File: src/rtl/stack_sequencer.sv
// Push/pop sequencer between the four-entry register file and data memory.
// Moves ACC/RA to or from the downward-growing stack and then writes back SP.
module stack_sequencer #(
    parameter logic [15:0] STACK_BASE  = 16'hFFFF,
    parameter logic [15:0] STACK_LIMIT = 16'hFF00
) (
    input  logic        CLK,
    input  logic        rst,
    input  logic        start,
    input  logic [1:0]  op,
    input  logic [15:0] SP,
    input  logic [15:0] ACC,
    input  logic [15:0] RA,
    output logic [15:0] mem_addr,
    output logic [15:0] mem_wdata,
    output logic        mem_we,
    output logic        mem_re,
    input  logic [15:0] mem_rdata,
    input  logic        mem_ready,
    output logic        write,
    output logic [1:0]  Dest,
    output logic [15:0] wrData,
    output logic        busy,
    output logic        done,
    output logic        err
);

    localparam logic [2:0] S_IDLE    = 3'd0;
    localparam logic [2:0] S_MEM     = 3'd1;
    localparam logic [2:0] S_WB_DATA = 3'd2;
    localparam logic [2:0] S_WB_SP   = 3'd3;
    localparam logic [2:0] S_ERR     = 3'd4;

    logic [2:0]  state_q, state_d;
    logic [1:0]  op_q, op_d;
    logic [15:0] sp_q, sp_d;
    // Holds the push source value, then reused for the popped data.
    logic [15:0] val_q, val_d;

    logic        start_pop;
    logic        start_fault;
    logic        pop_q;
    logic [15:0] sp_inc;
    logic [15:0] sp_dec;

    assign start_pop   = op[0];
    assign start_fault = start_pop ? (SP == STACK_BASE) : (SP == STACK_LIMIT);
    assign pop_q       = op_q[0];
    assign sp_inc      = sp_q + 16'd1;
    assign sp_dec      = sp_q - 16'd1;

    always_comb begin
        state_d = state_q;
        op_d    = op_q;
        sp_d    = sp_q;
        val_d   = val_q;
        case (state_q)
            S_IDLE: begin
                if (start) begin
                    op_d    = op;
                    sp_d    = SP;
                    val_d   = op[1] ? RA : ACC;
                    state_d = start_fault ? S_ERR : S_MEM;
                end
            end
            S_MEM: begin
                if (mem_ready) begin
                    if (pop_q) begin
                        val_d   = mem_rdata;
                        state_d = S_WB_DATA;
                    end else begin
                        state_d = S_WB_SP;
                    end
                end
            end
            S_WB_DATA: state_d = S_WB_SP;
            S_WB_SP:   state_d = S_IDLE;
            S_ERR:     state_d = S_IDLE;
            default:   state_d = S_IDLE;
        endcase
    end

    always_ff @(posedge CLK) begin
        if (rst) begin
            state_q <= S_IDLE;
            op_q    <= 2'b00;
            sp_q    <= 16'h0000;
            val_q   <= 16'h0000;
        end else begin
            state_q <= state_d;
            op_q    <= op_d;
            sp_q    <= sp_d;
            val_q   <= val_d;
        end
    end

    // Outputs decode from registered state only, so they are quiet in IDLE.
    always_comb begin
        mem_addr  = 16'h0000;
        mem_wdata = 16'h0000;
        mem_we    = 1'b0;
        mem_re    = 1'b0;
        write     = 1'b0;
        Dest      = 2'b00;
        wrData    = 16'h0000;
        done      = 1'b0;
        err       = 1'b0;
        case (state_q)
            S_MEM: begin
                mem_addr  = pop_q ? sp_inc : sp_q;
                mem_wdata = pop_q ? 16'h0000 : val_q;
                mem_we    = ~pop_q;
                mem_re    = pop_q;
            end
            S_WB_DATA: begin
                write  = 1'b1;
                Dest   = {op_q[1], op_q[1]};
                wrData = val_q;
            end
            S_WB_SP: begin
                write  = 1'b1;
                Dest   = 2'b10;
                wrData = pop_q ? sp_inc : sp_dec;
                done   = 1'b1;
            end
            S_ERR: begin
                done = 1'b1;
                err  = 1'b1;
            end
            default: ;
        endcase
    end

    assign busy = (state_q != S_IDLE);

endmodule

File: config.mk
export PLATFORM = ihp-sg13g2
export DESIGN_NAME = stack_sequencer
export DESIGN_NICKNAME = d
export VERILOG_FILES = /design/src/rtl/stack_sequencer.sv
export SDC_FILE = /design/constraint.sdc
export NUM_CORES = 1
export LEC_CHECK = 0
export ABC_AREA = 1
export CAP_MARGIN = 10
export CORE_ASPECT_RATIO = 2
export CORE_UTILIZATION = 41
export CTS_BUF_LIST = sg13g2_buf_8
export CTS_CLUSTER_DIAMETER = 150
export CTS_CLUSTER_SIZE = 8
export DETAILED_ROUTE_END_ITERATION = 10
export DONT_BUFFER_PORTS = 1
export GPL_TIMING_DRIVEN = 0
export PLACE_DENSITY = 0.6
export SYNTH_ARGS = -nofsm -noshare
export SYNTH_HDL_FRONTEND = slang
export SYNTH_SLANG_ARGS = --single-unit
File: constraint.sdc
create_clock -name CLK -period 2.7 [get_ports CLK]
set_input_delay 0.405 -clock CLK [delete_from_list [all_inputs] [get_ports CLK]]
set_output_delay 0.405 -clock CLK [all_outputs]
set_load 0.005 [all_outputs]
# Word level (Yosys, flattened, before mapping)
# Cells that the tools add are included.
[word_totals]
reg_bits = 37
inputBits = 70
word_cells = 47
output_inout_bits = 56
[classes]
reduce_logical = 8
eq_ne = 9
n_mux = 23
n_addsub = 2
bitwise_logic = 1
[op_table]
columns = ["cell", "count"]
rows = [
  ["$mux 16", 9],
  ["$pmux 16 s2", 2],
  ["$eq 16x16->1 const B", 2],
  ["$add 16x1->16 const B", 1],
  ["$sub 16x1->16 const B", 1],
  ["$mux 3", 3],
  ["$pmux 3 s3", 1],
  ["$mux 1", 7],
  ["$eq 3x2->1 const B", 2],
  ["$ne 2x2->1 const B", 3],
  ["$pmux 2 s2", 1],
  ["$reduce_and 2->1", 2],
  ["$reduce_and 4->1", 1],
  ["$reduce_or 2->1", 2],
  ["$eq 3x1->1 const B", 1],
  ["$eq 3x3->1 const B", 1],
  ["$logic_not 3->1", 1],
  ["$reduce_bool 3->1", 1],
  ["$reduce_bool 2->1", 1],
  ["$not 1->1", 1],
]

# Logic depth before layout (Yosys ltp)
# Gate-level depths: netlist (run 1).
[logic_depth]
depth_word = 5
ltp_mapped = 15
mapped_depth_nobuf = 15

# Worst setup path before layout (run 1)
# OpenSTA, ideal clock, no wires.
[synth_timing]
path_kind = "register to output"
from = "register sp_q[0]"
to = "output wrData[14]"
required_time_ns = 2.295
arrival_time_ns = 1.362
setup_slack_ns = 0.933
path_stages_with_launch = 11
n_path_buf = 0
path_cell_list = "dfrbpq_1 nand2_2 nor3_2 nand4_1 nor3_2 nand4_1 nor3_2 xnor2_1 nand2_2 nand2_2 nand2_2"
[synth_between]
elab_chain_cells = 3
word_cells_on_any_way = 4
classes_between = "add/sub: 2; mux: 2"
[synth_rtl]
columns = ["element", "line_no", "rtl"]
rows = [
  ["start, declared", "36", "logic [15:0] sp_q, sp_d;"],
  ["start signal, assigned", "92", "sp_q <= sp_d;"],
  ["$sub 16x1->16 / $add 16x1->16 (equally long branches)", "50, 49", ""],
  ["$mux 16 *", "123", "wrData = pop_q ? sp_inc : sp_dec;"],
  ["$pmux 16 s2 *", "108", "case (state_q)"],
  ["end, declared", "22", "output logic [15:0] wrData,"],
]
# Every way passes the cells marked *; elsewhere a longest branch is shown, timed or not.

# Worst setup path in the final report (run 1)
[layout_timing]
from = "register sp_q[0]"
to = "output mem_addr[14]"
[layout_between]
elab_chain_cells = 3
[layout_rtl]
columns = ["element", "line_no", "rtl"]
rows = [
  ["$add 16x1->16", "49", "assign sp_inc = sp_q + 16'd1;"],
  ["$mux 16", "110", "mem_addr = pop_q ? sp_inc : sp_q;"],
  ["$mux 16", "108", ""],
  ["end, declared", "14", "output logic [15:0] mem_addr,"],
]
# No other way between the ends.

==> summary.txt, run 1 <==
Pwr
  • Power density over cell area: 325 mW/mm2
  • Clock share of power: 20.7%
  • Tot Pwr: 1.97 mW
  • Sequential share of power: 48.5%
  • Combinational share of power: 30.8%
  • Net Sw Power: 0.634 mW
  • Maximum vdd drop: 2490 uV
  • Sw Ratio: 32.2%
  • Static leakage: 428 nW
  • Internal: 1.33 mW

Die
  • # IOs: 126
  • Total core area: 0.0127 mm2
  • Die H: 197 um
  • Die area: 0.0228 mm2
  • Chip width: 116 um
  • Initial cell density of the core: 42.1%
  • Tapcell Cnt: 0
  • FP Rows: 42

CTS
  • Clock root buffer: buf_8
  • Clock sinks: 37
  • CTS tree: built
  • Clock buffer depth: 2
  • Hold buffers post-CTS: 0
  • PostCTS Resize Cnt: 0
  • H-tree levels: 3
  • Post-CTS setup buffer count: 0
  • Clk pin slew, worst setup/hold paths: 30 ps
  • Clock Latency Late Sink: 170 ps
  • Clock buffer count from CTS: 9

Layout
  • Share of cells above drive strength 1: 5.45%
  • Area Growth Syn to Fin: 12.8%
  • Design Area, Final: 0.00605 mm2
  • N_diodes: 0
  • Most common cell after layout, fill and taps aside: a21oi_1
  • Most frequent cells in the layout: a21oi_1 (87), o21ai_1 (68), nand2_1 (60)
  • Final #Nets: 601

Run
  • Max-cap violations: 0

Timing
  • # setup viols final: 0
  • Upper clock frequency limit: 0.426 GHz
  • Max-fanout violation count: 0
  • Setup TNS Final: 0 ps
  • Tcrit/Tclk final: 86.9%
  • Clk_skew: 2.69 ps
  • RSZ-0062 raised after global routing: no
  • Final Slew Violations: 0
  • Slew headroom: 83.1%
  • Final Hold Vio Count: 0
  • Worst-margin pin slew: 424 ps
  • Min Tclk post-route: 2350 ps
  • Final setup margin: 355 ps

Route
  • Via-to-Cell Ratio: 6.38
  • DRT antenna net count: 0
  • DR pass1 iterations: 5
  • 1st-iter DRT viols: 244
  • Wire per inst: 31.9 um
  • Vias: 3396
  • Drt drc: 0
  • Total routed wirelength: 17000 um

Critical path
  • CP Capture Type: output pin
  • Crit start category: flip-flop
  • Crit path kind: reg -> out
  • Crit path DAT: 1940 ps
  • Worst Path Required: 2300 ps
  • Crit Path Max Fanout: 5

Synth
  • Syn_area_per_cell: 11.7 um2
  • Yosys Warn Count: 1
  • Cell Area, Synth: 0.00536 mm2
  • Synth Register Bits: 37
  • Top FF cell, synth: dfrbpq_1
  • Cells after Synth: 457
  • Netlist cell types: 28
  • Register area share after synthesis: 33.8%

Placement
  • Dpl cell area: 0.00581 mm2
  • GP Congestion: 0.581
  • # port buffers: 0
  • Worst slack, placed: 537 ps
  • HPWL Detailed: 14700 um

Global routing
  • Initial antenna violation count: 0
  • Vias in the first global route: 3206
  • Largest net degree at the start of global routing: 11
  • All-layer global routing usage: 10.2%
  • First-pass GRT wire length: 24300 um
  • GRT overflow: 0

Hold path
  • Hold Crit Class: in -> reg

Outcome
  • Outcome: finished clean
==> critical path, stage by stage (launching register included) <==
cell and delay [ps]:
dfrbpq_1 250, nand2_2 100, nor3_2 130, nand4_1 250, nor3_2 210, nand4_1 260
nor3_2 220, xnor2_1 120, nand2_2 50, nand2_1 50, nor2_1 120
==> metal layers <==
layer   vias up  GRT usage (%)  routed length [um]  share of wire [%]
Metal1     1671              -                   -                  -
Metal2     1556           29.0                9140                 54
Metal3      167           13.3                6530                 38
Metal4        2          0.851                1310                7.7
Metal5        -              0                   8              0.047
==> power groups by stage <==
stage / registers (mW) / logic [mW] / clock network (mW)
after floorplan: 0.945 / 0.399 / 0
after global placement: 0.957 / 0.540 / 0
after detailed placement: 0.960 / 0.600 / 0
after CTS: 0.954 / 0.604 / 0.412
after global routing: 0.964 / 0.679 / 0.433
final: 0.954 / 0.605 / 0.407
==> area by class of cell <==
| cell class | instances | area (um2) |
|---|---|---|
| fill | 840 | 6680 |
| multi-input combinational | 341 | 3040 |
| sequential | 37 | 1810 |
| inverter | 50 | 279 |
| tie | 37 | 269 |
| buffer | 28 | 223 |
| clock buffer | 9 | 212 |
| timing repair buffer | 27 | 196 |
| clock inverter | 3 | 16.3 |
==> kinds of logic after synthesis <==
kind of cell / share of synthesized area [%]
xor+xnor: 1.08
simple gates: 27.3
other cells: 0.135
flops: 33.8
compound gates: 28.3
buf+inv: 9.37
==> sequential cells by signal, summed over array words and instances, names as in the netlist <==
signal	count
state_q	3
val_q	16
op_q	2
sp_q	16
==> worst paths after layout <==
check | start | to | slack, ps | depth (start not counted)
max | sp_q[0]$_SDFFE_PP0P_ | mem_addr[14] | 350 | 10
min | rst | state_q[0]$_SDFFE_PP0P_ | 290 | 1
max reg2reg | state_q[2]$_SDFFE_PP0P_ | val_q[10]$_SDFFE_PP0P_ | 970 | 11
min reg2reg | op_q[1]$_SDFFE_PP0P_ | op_q[1]$_SDFFE_PP0P_ | 320 | 2
==> synthesized netlist by cell type, types with 2 or more instances <==
master    instances  share of area, %
nor2b_1           7               1.2
nand2b_1         17               2.9
nand4_1           4              0.81
and2_1            4              0.68
nor2_2            3              0.61
nand2_2           7               1.4
inv_1            48               4.9
buf_2             2              0.34
nor3_1            3              0.51
nand3_1          15               2.5
nor2_1           43               5.8
nand2_1          60               8.1
a21oi_1          87                15
o21ai_1          68                12
a21o_1            8               1.9
dfrbpq_1         37                34
nor4_1            2              0.41
buf_1            25               3.4
xnor2_1           4               1.1
nor3_2            5               1.5
==> stage by stage <==
stage	util [%]	std cells	hold WS, ps
detailed placement	45.7	519	309
finish	47.5	532	285
floorplan	-	493	284
global route	47.5	532	277
CTS	47.5	531	277
global placement	44.2	493	304
(Power assumes the default switching activity.)
==> run 2: changes to the inputs <==
--- a/config.mk
+++ b/config.mk
@@ -8,14 +8,14 @@
 export ABC_AREA = 1
 export CAP_MARGIN = 10
 export CORE_ASPECT_RATIO = 2
-export CORE_UTILIZATION = 41
-export CTS_BUF_LIST = sg13g2_buf_8
+export CORE_UTILIZATION = 60
+export CTS_BUF_LIST = sg13g2_buf_16
 export CTS_CLUSTER_DIAMETER = 150
 export CTS_CLUSTER_SIZE = 8
 export DETAILED_ROUTE_END_ITERATION = 10
 export DONT_BUFFER_PORTS = 1
 export GPL_TIMING_DRIVEN = 0
-export PLACE_DENSITY = 0.6
+export PLACE_DENSITY = 0.81
 export SYNTH_ARGS = -nofsm -noshare
 export SYNTH_HDL_FRONTEND = slang
 export SYNTH_SLANG_ARGS = --single-unit
==> run 2 against run 1 <==
Against the previous run: via count grew 0.53%; global-route usage grew 2.5 points; clock-buffer cell count is the same; critical endpoint is now wrData[15].
==> summary.txt, run 2 (synthesis results as in run 1) <==
Layout
  • Most frequent cells in the layout: a21oi_1 (87), o21ai_1 (68), nand2_1 (60)
  • # fillers: 437 (-48%)
  • Fin cells: 532 (unchanged)
  • N_diodes: 0 (unchanged)
  • Most common cell after layout, fill and taps aside: a21oi_1
  • Share of cells above drive strength 1: 5.45% (unchanged)
  • Final #Nets: 601 (unchanged)
  • Area Growth Syn to Fin: 16.4%
  • Multi-input logic area: 0.00304 mm2 (unchanged)
  • Largest regs: sp_q: 16 flops, val_q: 16 flops, state_q: 3 flops
  • Register area: 0.00181 mm2 (unchanged)

Critical path
  • Crit path kind: reg -> out
  • Crit path DAT: 1930 ps (about the same)
  • R2R setup slack: 970 ps (about the same)
  • Worst Path Required: 2300 ps (about the same)
  • CP top delay family: simple AND/OR/NAND/NOR gates
  • Slowest-stage cell, CP: nand4_1
  • Critical R2R Capture: val_q[3]$_SDFFE_PP0P_
  • Max incr delay on CP: 270 ps (about the same)
  • Crit Path Max Fanout: 5 (unchanged)
  • CP Capture Type: output pin
  • Worst reg2reg startpoint: state_q[2]$_SDFFE_PP0P_
  • Worst R2R Path Depth: 11 (unchanged)
  • Crit start category: flip-flop
  • Critical Path, Cell by Cell: nand2_2 -> nor3_2 -> nand4_1 -> nor3_2 -> nand4_1 -> nor3_2 -> nand2_2 -> nand2_1 -> nand3_1 -> nand2_1 -> nand2_1
  • Buf/Inv on CP: 0 (unchanged)

Route
  • Drt drc: 0 (unchanged)
  • DRT antenna net count: 0 (unchanged)
  • DR pass1 iterations: 4 (-1)
  • Vias: 3414 (+0.53%)
  • Wire per inst: 28.7 um (-10%)
  • Via-to-Cell Ratio: 6.42 (+0.53%)
  • 1st-iter DRT viols: 330 (+35%)
  • Total routed wirelength: 15300 um (-10%)

CTS
  • Clock Latency Late Sink: 160 ps (about the same)
  • H-tree levels: 3 (unchanged)
  • Clock buffer count from CTS: 9 (unchanged)
  • PostCTS Resize Cnt: 0 (unchanged)
  • CTS tree: built
  • Clk pin slew, worst setup/hold paths: 20 ps (about the same)
  • Hold buffers post-CTS: 0 (unchanged)
  • Clock sinks: 37 (unchanged)
  • Clock root buffer: buf_16
  • Post-CTS setup buffer count: 0 (unchanged)
  • Clock buffer depth: 2 (unchanged)

Placement
  • Placed cell count: 519 (unchanged)
  • HPWL Detailed: 12900 um (-12%)
  • GP Congestion: 0.587 (+1.1%)
  • # port buffers: 0 (unchanged)

Timing
  • Final Slew Violations: 0 (unchanged)
  • Setup TNS Final: 0 ps (unchanged)
  • Upper clock frequency limit: 0.429 GHz (+0.60%)
  • Worst-margin pin slew: 310 ps (-114 ps)
  • Tcrit/Tclk final: 86.4% (-0.52 points)
  • Final Hold Vio Count: 0 (unchanged)
  • Max-fanout violation count: 0 (unchanged)
  • Clk_skew: 2.44 ps (-0.250 ps)
  • RSZ-0062 raised after global routing: no
  • Slew headroom: 87.6% (+4.5 points)
  • Min Tclk post-route: 2330 ps (-14.0 ps)
  • # setup viols final: 0 (unchanged)

Pwr
  • Power density over cell area: 356 mW/mm2 (+9.4%)
  • Maximum vdd drop: 7130 uV (+190%)
  • Static leakage: 171 nW (-60%)

Run
  • Max-cap violations: 0 (unchanged)

Die
  • FP Rows: 34 (-19%)
  • Total core area: 0.00851 mm2 (-33%)
  • Initial cell density of the core: 63.0% (+21 points)
  • Tapcell Cnt: 0 (unchanged)
  • Die area: 0.0172 mm2 (-25%)
  • Chip width: 102 um (-12%)
  • Die H: 169 um (-14%)
  • # IOs: 126 (unchanged)

Hold path
  • Worst Hold Path EP: state_q[0]$_SDFFE_PP0P_
  • Hold Path Stages: 1 (unchanged)
  • HP Start: rst
  • Hold Crit Class: in -> reg

Global routing
  • Initial antenna violation count: 0 (unchanged)
  • Largest net degree at the start of global routing: 11 (unchanged)
  • Vias in the first global route: 3184 (-0.69%)
  • First-pass GRT wire length: 22900 um (-6.0%)
  • GRT overflow: 0 (unchanged)
  • All-layer global routing usage: 12.7% (+2.5 points)

Outcome
  • Outcome: finished clean
-- run 2: power by group --
| group | internal [mW] | switching, mW |
|---|---|---|
| clock | 0.487 | 0.188 |
| combinational | 0.183 | 0.408 |
| sequential | 0.903 | 0.0533 |
-- run 2: cell type report --
type | count | area share [%]
multi-input combinational | 341 | 48.7
sequential | 37 | 29.0
clock buffer | 9 | 6.54
inverter | 50 | 4.48
tie | 37 | 4.30
buffer | 28 | 3.57
timing repair buffer | 27 | 3.14
clock inverter | 3 | 0.262
-- run 2: metrics by stage --
step / util (%) / instance area [um2] / hold slack (ps) / setup slack [ps] / power, mW
CTS: 73.3 / 6240 / 292 / 366 / 2.22
detailed placement: 68.3 / 5810 / 303 / 546 / 1.54
floorplan: - / 5620 / 284 / 933 / 1.34
global placement: 66.0 / 5620 / 299 / 625 / 1.47
finish: 73.3 / 6240 / 305 / 368 / 2.22
global route: 73.3 / 6240 / 290 / 147 / 2.32
-- run 2: worst register-to-register path, stage by stage (launching register included) --
cell      delay [ps]
dfrbpq_1         190
inv_1             60
nand2_1           70
nor2_1           160
inv_1            170
nor2_1           200
o21ai_1          100
inv_1            100
buf_1            140
buf_1            210
o21ai_1          100
a21oi_1           90
-- run 2: worst max path at each step --
| stage | from | endpoint | slack [ps] | cells past startpoint |
|---|---|---|---|---|
| after global routing | sp_q[0]$_SDFFE_PP0P_ | wrData[15] | 150 | 11 |
| after global placement | sp_q[0]$_SDFFE_PP0P_ | wrData[15] | 620 | 11 |
| after floorplan | sp_q[0]$_SDFFE_PP0P_ | wrData[14] | 930 | 10 |
| after CTS | sp_q[0]$_SDFFE_PP0P_ | wrData[15] | 370 | 11 |
| after detailed placement | sp_q[0]$_SDFFE_PP0P_ | wrData[15] | 550 | 11 |
| final | sp_q[0]$_SDFFE_PP0P_ | wrData[15] | 370 | 11 |
-- run 2: layer usage --
| layer | track usage [%] | vias up | routed length [um] |
|---|---|---|---|
| Metal2 | 37.5 | 1538 | 8180 |
| Metal5 | 0 | - | 0 |
| Metal3 | 15.1 | 207 | 5550 |
| Metal4 | 1.63 | 0 | 1560 |
| Metal1 | - | 1669 | - |
